--- config.mk ---
export PLATFORM = ihp-sg13g2
export DESIGN_NAME = wb_arbiter
export DESIGN_NICKNAME = d
export VERILOG_FILES = /design/src/rtl/wb_arbiter.sv
export SDC_FILE = /design/constraint.sdc
export NUM_CORES = 1
export LEC_CHECK = 0
export BUFFER_PORTS_ARGS = -buffer_cell sg13g2_buf_2
export CAP_MARGIN = 40
export CORE_ASPECT_RATIO = 2
export CORE_MARGIN = 20
export CORE_UTILIZATION = 48
export DETAILED_ROUTE_END_ITERATION = 16
export PLACE_DENSITY_LB_ADDON = 0.05
export SYNTH_ARGS = -nofsm -noshare
export SYNTH_HDL_FRONTEND = slang
export SYNTH_SLANG_ARGS = --single-unit
--- constraint.sdc ---
create_clock -name clk -period 2.6 [get_ports clk]
set_clock_uncertainty 0.2 [all_clocks]
set_input_delay 0.39 -clock clk [delete_from_list [all_inputs] [get_ports clk]]
set_output_delay 0.39 -clock clk [all_outputs]
set_load 0.01 [all_outputs]
--- src/rtl/wb_arbiter.sv ---
// Two-requester round-robin arbiter sharing one register-file write port.
// Grants are combinational; the granted write is registered onto LE/RW/PW.
module wb_arbiter #(
  parameter int unsigned CNT_W = 8
) (
  input  logic             clk,
  input  logic             reset,
  input  logic             hold,
  input  logic             a_valid,
  input  logic [4:0]       a_rd,
  input  logic [31:0]      a_data,
  output logic             a_ready,
  input  logic             b_valid,
  input  logic [4:0]       b_rd,
  input  logic [31:0]      b_data,
  output logic             b_ready,
  output logic             LE,
  output logic [4:0]       RW,
  output logic [31:0]      PW,
  output logic [CNT_W-1:0] conflict_cnt
);

  localparam logic GrantA = 1'b0;
  localparam logic GrantB = 1'b1;

  logic             last_grant_q, last_grant_d;
  logic             le_q, le_d;
  logic [4:0]       rw_q, rw_d;
  logic [31:0]      pw_q, pw_d;
  logic [CNT_W-1:0] cnt_q, cnt_d;
  logic             xfer_a, xfer_b;

  // A wins contention unless it was the most recent grantee.
  always_comb begin
    a_ready = 1'b0;
    b_ready = 1'b0;
    if (!reset && !hold) begin
      if (a_valid && (!b_valid || last_grant_q == GrantB)) begin
        a_ready = 1'b1;
      end else if (b_valid) begin
        b_ready = 1'b1;
      end
    end
  end

  assign xfer_a = a_valid & a_ready;
  assign xfer_b = b_valid & b_ready;

  always_comb begin
    last_grant_d = last_grant_q;
    le_d         = 1'b0;
    rw_d         = rw_q;
    pw_d         = pw_q;
    cnt_d        = cnt_q;
    if (xfer_a) begin
      last_grant_d = GrantA;
      le_d         = |a_rd;
      rw_d         = a_rd;
      pw_d         = a_data;
    end else if (xfer_b) begin
      last_grant_d = GrantB;
      le_d         = |b_rd;
      rw_d         = b_rd;
      pw_d         = b_data;
    end
    if (a_valid && b_valid && !hold && cnt_q != {CNT_W{1'b1}}) begin
      cnt_d = cnt_q + CNT_W'(1);
    end
  end

  always_ff @(posedge clk or posedge reset) begin
    if (reset) begin
      last_grant_q <= GrantB;
      le_q         <= 1'b0;
      rw_q         <= '0;
      pw_q         <= '0;
      cnt_q        <= '0;
    end else begin
      last_grant_q <= last_grant_d;
      le_q         <= le_d;
      rw_q         <= rw_d;
      pw_q         <= pw_d;
      cnt_q        <= cnt_d;
    end
  end

  assign LE           = le_q;
  assign RW           = rw_q;
  assign PW           = pw_q;
  assign conflict_cnt = cnt_q;

endmodule

==> results.cfg, run 1 <==
[critical_path]
crit_required_ns = 2.01
cpPeakStageDelay_ns = 0.21
path_class = primary input to primary output
cp_top_family = buffers and inverters
critical_path.max_fanout = 6
path_buf_inv = 4
critPathArrivalTime_ns = 1.00
critPathSlowestCell = buf_1
cp-end-kind = primary output
crit_path_cell_trace = buf_2 -> inv_2 -> nor4_2 -> buf_1 -> buf_2
path_common_cell = buf_2
cp-start-kind = primary input

[logic_synthesis]
synth_cell_types = 26
avgSynthCellArea_sq_um = 24.1
ys_seq_area_share_pct = 54.3
netlist.area_leader.share_pct = 54.3
synth_top_area_cell = dfrbpq_1
synth.area.top_cells = dfrbpq_1 (54%), mux2_1 (31%), buf_8 (2.8%)
ys_ff_latch = 47
yosysWarnings = 1
synthCells = 176
syn-num-nets = 255
synth_area_sq_mm = 0.00424

[clocking]
postCtsHoldBufs = 0
clock-sinks = 47
cts_setup_buffers = 0
insertion_delay_ns = 0.22
cts_tree = built
clk_pin_slew_ns = 0.04
cts_resized = 0
h-tree-depth = 3
clk_path_buf_depth = 2
cts-root-buf = buf_4
numCtsBuffers = 9

[timing]
fin_tns_setup_ns = 0
finalHoldViolCount = 0
timing.hold.ws_ns = 0.129
period_share_pct = 61.1
clock.fmax_mhz = 630
rsz0062_at_grt = no
drv_fanout = 0
fin_crit_ns = 1.59
slew_headroom_pct = 90.1
setup_viol = 0
setup_ws_ns = 1.01
slew_viol_final = 0
tightest_slew_ns = 0.249

[global_route]
gr-usage-all-layers_pct = 7.48
antenna_found_initial = 0
grt_max_degree = 9
overflow = 0
grt_pass1_vias = 1888
grt_pass1_wl_mm = 14.2

[die]
dieWidth_um = 106
die_area_sq_mm = 0.0184
io_pins = 127
core_sq_mm = 0.00851
row_count = 34
die_h_um = 173
tap_cells = 0
initial_core_util_pct = 49.9

[place]
place_congestion = 0.550
dpl_worst_slack_ns = 0.899
io_buffer_count = 126
dpl.hpwl_mm = 8.41
dp.cells = 311

[detailed_routing]
wl_per_cell_um = 30.5
vias = 1688
dr.pass1.iters = 4
drt_iter0_markers = 62
wl_mm = 9.79
viasPerCell = 5.26
drc = 0
postRouteAntennaNets = 0

[power_and_ir_drop]
ir_drop_uv = 3320
powerDensity_mw_per_mm2 = 357
leakage_nw = 224

[layout]
finish.utilization_pct = 64.5
diodes = 0
fin_nets = 401
nFillCells = 444
multiInputGateArea_sq_mm = 0.00175
stdcell_count = 321
drive_above_1_share_pct = 43.6
area_delta_synth_final_pct = 29.4
regArea_sq_mm = 0.00230

[outcome]
status = finished, final reports clean

[worst_hold_path]
hold_class = flop to flop

[job]
drv_cap = 0
==> layout by cell type, fill, tap and decap left out <==
| cell | instances |
|---|---|
| buf_2 | 126 |
| mux2_1 | 73 |
| dfrbpq_1 | 47 |
| buf_1 | 16 |
| buf_4 | 9 |
| inv_1 | 7 |
| a21oi_1 | 6 |
| nand3_1 | 5 |
| nand2_1 | 4 |
| and2_1 | 3 |
| nor2_1 | 3 |
| o21ai_1 | 3 |
| nor3_1 | 2 |
| nand3b_1 | 2 |
| or2_1 | 2 |
| or4_1 | 2 |
| nand2b_1 | 1 |
| nor2_2 | 1 |
| inv_2 | 1 |
| nor4_2 | 1 |
| nor2b_1 | 1 |
| nand2b_2 | 1 |
| nand4_1 | 1 |
| and4_1 | 1 |
| nor3_2 | 1 |
| xnor2_1 | 1 |
| a21o_1 | 1 |
==> sequential cells by signal, summed over array words and instances, names as in the netlist <==
signal	flops
PW	32
conflict_cnt	8
LE	1
RW	5
last_grant_q	1
==> cells by family after synthesis <==
group                     after synthesis  synth area share, %
AOI/OAI and AO/OA                      10                 2.22
xor gates and xnor gates                1                0.342
buffers and inverters                  14                 4.40
DFF                                    47                 54.3
muxes                                  73                 31.2
and+or+nand+nor                        31                 7.57
==> power breakdown <==
| group | internal (mW) | switching [mW] |
|---|---|---|
| registers | 1.18 | 0.0718 |
| clock network | 0.128 | 0.145 |
| logic | 0.257 | 0.173 |
==> worst paths after layout <==
kind,start,endpoint,slack [ns],depth (start not counted)
max,a_valid,a_ready,1.01,5
min,last_grant_q,last_grant_q,0.13,1
max reg2reg,last_grant_q,PW[2],1.19,5
min reg2reg,last_grant_q,last_grant_q,0.13,1
max in group asynchronous,reset,PW[9],1.33,4
min in group asynchronous,reset,RW[0],0.34,2
==> Yosys cell counts, drive strengths merged <==
cell type / n
a21o: 1
a21oi: 6
and2: 3
and4: 1
buf: 7
dfrbpq: 47
inv: 7
mux2: 73
nand2: 4
nand2b: 2
nand3: 5
nand3b: 2
nand4: 1
nor2: 4
nor2b: 1
nor3: 3
nor4: 1
o21ai: 3
or2: 2
or4: 2
xnor2: 1
==> cell type report <==
class / instances / share of cell area [%]
Timing Repair Buffer: 142 / 22.9
Clock inverter: 1 / 0.0991
Multi-Input combinational cell: 115 / 31.9
Sequential cell: 47 / 41.9
Clock buffer: 9 / 2.38
Inverter: 7 / 0.727
==> stage by stage <==
| step | power (mW) | area, sq um |
|---|---|---|
| after floorplan | 1.49 | 4240 |
| after global placement | 1.70 | 5360 |
| after detailed placement | 1.70 | 5360 |
| after CTS | 1.98 | 5490 |
| after global routing | 2.05 | 5490 |
| final | 1.96 | 5490 |
==> routing by layer <==
metal / GRT usage [%] / part of all wire [%] / wire length (um)
Metal2: 20.9 / 61 / 5940
Metal3: 10.1 / 39 / 3770
Metal4: 0 / 0.81 / 79
Metal5: 0 / 0 / 0
No activity file was read; power rests on OpenSTA's default activity.
==> run 2: changes to the inputs <==
==> constraint.sdc (replaced) <==
create_clock -name clk -period 1.6 [get_ports clk]
set_clock_uncertainty 0.2 [all_clocks]
set_input_delay 0.24 -clock clk [delete_from_list [all_inputs] [get_ports clk]]
set_output_delay 0.24 -clock clk [all_outputs]
set_load 0.01 [all_outputs]
==> results.cfg, run 2 (synthesis results as in run 1) <==
[outcome]
status = finished, final reports clean

[detailed_routing]
vias = 1884
dr.pass1.iters = 4
drc = 0
wl_per_cell_um = 29.2
viasPerCell = 5.20
drt_iter0_markers = 48
wl_mm = 10.6
postRouteAntennaNets = 0

[power_and_ir_drop]
ir_drop_uv = 5680
powerDensity_mw_per_mm2 = 531
clockPowerShare_pct = 14.0
p_sw_share_pct = 20.2
power.switching_uw = 658
p_int_mw = 2.60
p_comb_share_pct = 23.4
leakage_nw = 202
p_seq_share_pct = 62.6

[critical_path]
reg2reg_from = last_grant_q
cp_top_family = buffers and inverters
cpPeakStageDelay_ns = 0.20
path_class = flop to primary output
cp-start-kind = flop
worst_r2r_endpoint = RW[0]
critPathSlowestCell = dfrbpq_1
crit_path_cell_trace = and2_1 -> nor4_2 -> buf_2 -> buf_2
cp-end-kind = primary output
critical_path.max_fanout = 7
path_common_cell = buf_2
crit_required_ns = 1.16
r2r_cells = 7
crit_cells = 4
critPathArrivalTime_ns = 0.92
path_buf_inv = 2
ff2ff_setup_slack_ns = 0.29

[timing]
slew_viol_final = 0
drv_fanout = 0
clock.fmax_mhz = 737
rsz0062_at_grt = no
slew_headroom_pct = 89.2
finalHoldViolCount = 0
period_share_pct = 84.8
fin_crit_ns = 1.36
setup_viol = 0
tightest_slew_ns = 0.270
timing.hold.ws_ns = 0.0138
fin_tns_setup_ns = 0

[place]
dpl.hpwl_mm = 8.07
place_congestion = 0.552
io_buffer_count = 126

[layout]
drive_above_1_share_pct = 40.9
final_common_cell = buf_2
diodes = 0
fin_nets = 442
largest_reg_flops = 32
final_cell_mix = buf_2 (133), mux2_1 (73), dfrbpq_1 (47)
area_delta_synth_final_pct = 44.5

[clocking]
insertion_delay_ns = 0.23
h-tree-depth = 3
cts-root-buf = buf_4
cts_resized = 0
cts_tree = built
clk_pin_slew_ns = 0.05
clock-sinks = 47
cts_setup_buffers = 0
clk_path_buf_depth = 2
numCtsBuffers = 9

[global_route]
grt_max_degree = 9
antenna_found_initial = 0
grt_pass1_vias = 2001
gr-usage-all-layers_pct = 7.74
grt_pass1_wl_mm = 14.8
overflow = 0

[die]
die_h_um = 173
die_area_sq_mm = 0.0184
tap_cells = 0
row_count = 34
io_pins = 127
core_sq_mm = 0.00851
dieWidth_um = 106
initial_core_util_pct = 49.9

[worst_hold_path]
hold_depth = 3
whs_endpoint = RW[0]
hold_class = primary input to flop
hp-start = b_rd[0]

[job]
drv_cap = 0
[run 2: cell count changes in the layout (fill, tap and decap cells not counted)]
cell           change
buf_1              -2
buf_2              +7
dlygate4sd3_1     +36
inv_1              -1
inv_2              +1
[run 2: timing repair]
item / in CTS / in global routing
endpoints found under the hold margin: 29 / 7
hold buffers: 29 / 7
endpoints found under the setup margin: 0 / 0
[run 2: area by class of cell]
cell class                      count  area (sq um)
Inverter                            7          41.7
Sequential cell                    47          2300
Timing Repair Buffer              183          1900
Clock inverter                      1          5.44
Clock buffer                        9           131
Multi-Input combinational cell    115          1750
Fill cell                         376          2380
[run 2: power by group through the flow]
| stage | combinational [mW] | sequential, mW | clock (mW) |
|---|---|---|---|
| 6_report | 0.762 | 2.04 | 0.456 |
| 3_5_place_dp | 0.710 | 2.05 | 0 |
| 3_3_place_gp | 0.701 | 2.05 | 0 |
| 2_1_floorplan | 0.328 | 2.09 | 0 |
| 5_1_grt | 0.828 | 2.06 | 0.509 |
| 4_1_cts | 0.758 | 2.04 | 0.469 |
[run 2: layer usage]
metal	global-route usage, %	up-vias	wire, um
Metal1	-	1042	-
Metal2	22.0	831	6360
Metal3	10.2	11	4140
Metal5	0	-	0
Metal4	0	0	57
[run 2: through the flow]
stage               cell area (sq um)  instances  setup WS (ns)  util, %  total power, mW
floorplan                        4250        176          0.144        -             2.42
global placement                 5410        316          0.209     63.5             2.75
detailed placement               5410        316          0.202     63.5             2.77
CTS                              6020        355          0.226     70.7             3.27
global route                     6130        362          0.158     72.0             3.40
finish                           6130        362          0.244     72.0             3.26
[run 2: worst register-to-register path, stage by stage, from the launching register on]
cell and delay [ns]:
dfrbpq_1 0.20, and2_1 0.09, nor4_2 0.12, buf_2 0.17, buf_2 0.17, buf_1 0.13
nand2_1 0.07, nand3_1 0.05
[run 2: how the worst max path moves through the flow]
stage                 start       to
2_1_floorplan         reset   PW[13]
5_1_grt        last_grant_q  a_ready
4_1_cts        last_grant_q  a_ready
3_5_place_dp           hold    PW[3]
6_report       last_grant_q  a_ready
3_3_place_gp        a_valid    RW[0]
==> run 3: changes to the inputs <==
--- a/config.mk
+++ b/config.mk
@@ -9,7 +9,7 @@
 export CAP_MARGIN = 40
 export CORE_ASPECT_RATIO = 2
 export CORE_MARGIN = 20
-export CORE_UTILIZATION = 48
+export CORE_UTILIZATION = 43
 export DETAILED_ROUTE_END_ITERATION = 16
 export PLACE_DENSITY_LB_ADDON = 0.05
 export SYNTH_ARGS = -nofsm -noshare
==> constraint.sdc (replaced) <==
create_clock -name clk -period 1.2 [get_ports clk]
set_clock_uncertainty 0.2 [all_clocks]
set_input_delay 0.18 -clock clk [delete_from_list [all_inputs] [get_ports clk]]
set_output_delay 0.18 -clock clk [all_outputs]
set_load 0.01 [all_outputs]
==> results.cfg, run 3 (synthesis results as in run 1) <==
[outcome]
status = finished, violations left
violations = negative setup slack

[power_and_ir_drop]
ir_drop_uv = 6910
p_seq_share_pct = 61.2
leakage_nw = 246
powerDensity_mw_per_mm2 = 675
p_int_mw = 3.52
power_mw = 4.41
p_sw_share_pct = 20.1
power.switching_uw = 888
p_comb_share_pct = 25.0
clockPowerShare_pct = 13.8

[global_route]
grt_max_degree = 9
overflow = 0
grt_pass1_wl_mm = 16.0
gr-usage-all-layers_pct = 7.55
grt_pass1_vias = 2131
antenna_found_initial = 0

[clocking]
insertion_delay_ns = 0.22
clk_pin_slew_ns = 0.05
clock-sinks = 47
h-tree-depth = 3
cts-root-buf = buf_4
numCtsBuffers = 9
cts_tree = built
clk_path_buf_depth = 2

[detailed_routing]
drt_iter0_markers = 75
dr.pass1.iters = 4
viasPerCell = 5.16
vias = 1972
drc = 0
wl_mm = 10.9
postRouteAntennaNets = 0
wl_per_cell_um = 28.4

[die]
row_count = 36
core_sq_mm = 0.00954
die_area_sq_mm = 0.0199
die_h_um = 180
tap_cells = 0
initial_core_util_pct = 44.5
io_pins = 127
dieWidth_um = 110

[layout]
diodes = 0
regArea_sq_mm = 0.00230
area_delta_synth_final_pct = 54.0
drive_above_1_share_pct = 42.4
largest_reg_flops = 32
stdcell_count = 382
fin_nets = 462
multiInputGateArea_sq_mm = 0.00177
nFillCells = 455
final_common_cell = buf_2
final_cell_mix = buf_2 (131), mux2_1 (73), dfrbpq_1 (46)

[timing]
tightest_slew_ns = 0.232
setup_ws_ns = -0.0821
finalHoldViolCount = 0
timing.hold.ws_ns = 0.0360
slew_viol_final = 0
setup_viol = 18
fin_crit_ns = 1.28
period_share_pct = 107
rsz0062_at_grt = yes
clock.fmax_mhz = 780
drv_fanout = 0
slew_headroom_pct = 90.7

[critical_path]
critPathSlowestCell = mux2_1
cp-end-kind = flop
critPathArrivalTime_ns = 1.19
path_class = flop to flop
crit_path_cell_trace = and2_1 -> nor4_2 -> buf_4 -> buf_16 -> buf_1 -> mux2_1
cp-start-kind = flop
r2r_cells = 6
critical_path.max_fanout = 6
cpPeakStageDelay_ns = 0.20
crit_required_ns = 1.11

[place]
io_buffer_count = 126
dpl_worst_slack_ns = -0.0579
place_congestion = 0.570
dpl.hpwl_mm = 8.46
dp.cells = 325

[job]
drv_cap = 0

[worst_hold_path]
hold_depth = 3
hold_class = primary input to flop
==> run 3: cell types whose count changed in the layout (fill, tap and decap cells not counted), sizes merged <==
cell and delta:
buf +17, dlygate4sd3 +3
==> run 3: final cells by class <==
type	instances	share of cell area, %
Sequential cell	47	35.3
Timing Repair Buffer	203	35.0
Multi-Input combinational cell	115	27.0
Clock buffer	9	2.00
Inverter	7	0.694
Clock inverter	1	0.0833
==> run 3: through the flow <==
stage | utilization, % | setup TNS, ns | instance area, sq um
floorplan | - | 0 | 4250
global placement | 58.7 | -0.746 | 5600
detailed placement | 58.7 | -1.57 | 5600
CTS | 67.8 | -2.20 | 6460
global route | 68.5 | -2.71 | 6540
finish | 68.5 | -0.996 | 6540
==> run 3: critical path: cells and delay by family, from the launching register on <==
family | cells | cell delay (ns)
buf+inv | 3 | 0.38
flops | 1 | 0.19
mux | 1 | 0.20
simple gates | 2 | 0.19
==> run 3: what timing repair did <==
item                       4_1_cts  5_1_grt
pin swaps                        2        2
setup buffers                    5        5
hold buffers                    39        0
resized for setup                7        7
hold endpoints to repair        38        0
setup endpoints to repair        4       38
==> run 3: path summary, 6_finish.rpt <==
kind,end,slack (ns),startpoint
max,PW[26],-0.08,last_grant_q
min reg2reg,conflict_cnt[5],0.13,conflict_cnt[5]
min in group asynchronous,LE,0.15,reset
max in group asynchronous,PW[18],0.28,reset
min,PW[27],0.04,b_data[27]
max reg2reg,PW[26],-0.08,last_grant_q
==> run 3: metal layers <==
metal,global-route usage [%],vias up,wire [um]
Metal5,0,-,0
Metal4,0,0,99
Metal3,10.3,18,4240
Metal2,21.3,864,6510
Metal1,-,1090,-
==> run 3: power by group through the flow <==
stage	Sequential, mW	Combinational, mW	Clock [mW]
final	2.70	1.10	0.609
after global routing	2.73	1.19	0.689
after CTS	2.70	1.10	0.631
after detailed placement	2.72	1.00	0
after global placement	2.72	0.992	0
after floorplan	2.78	0.437	0
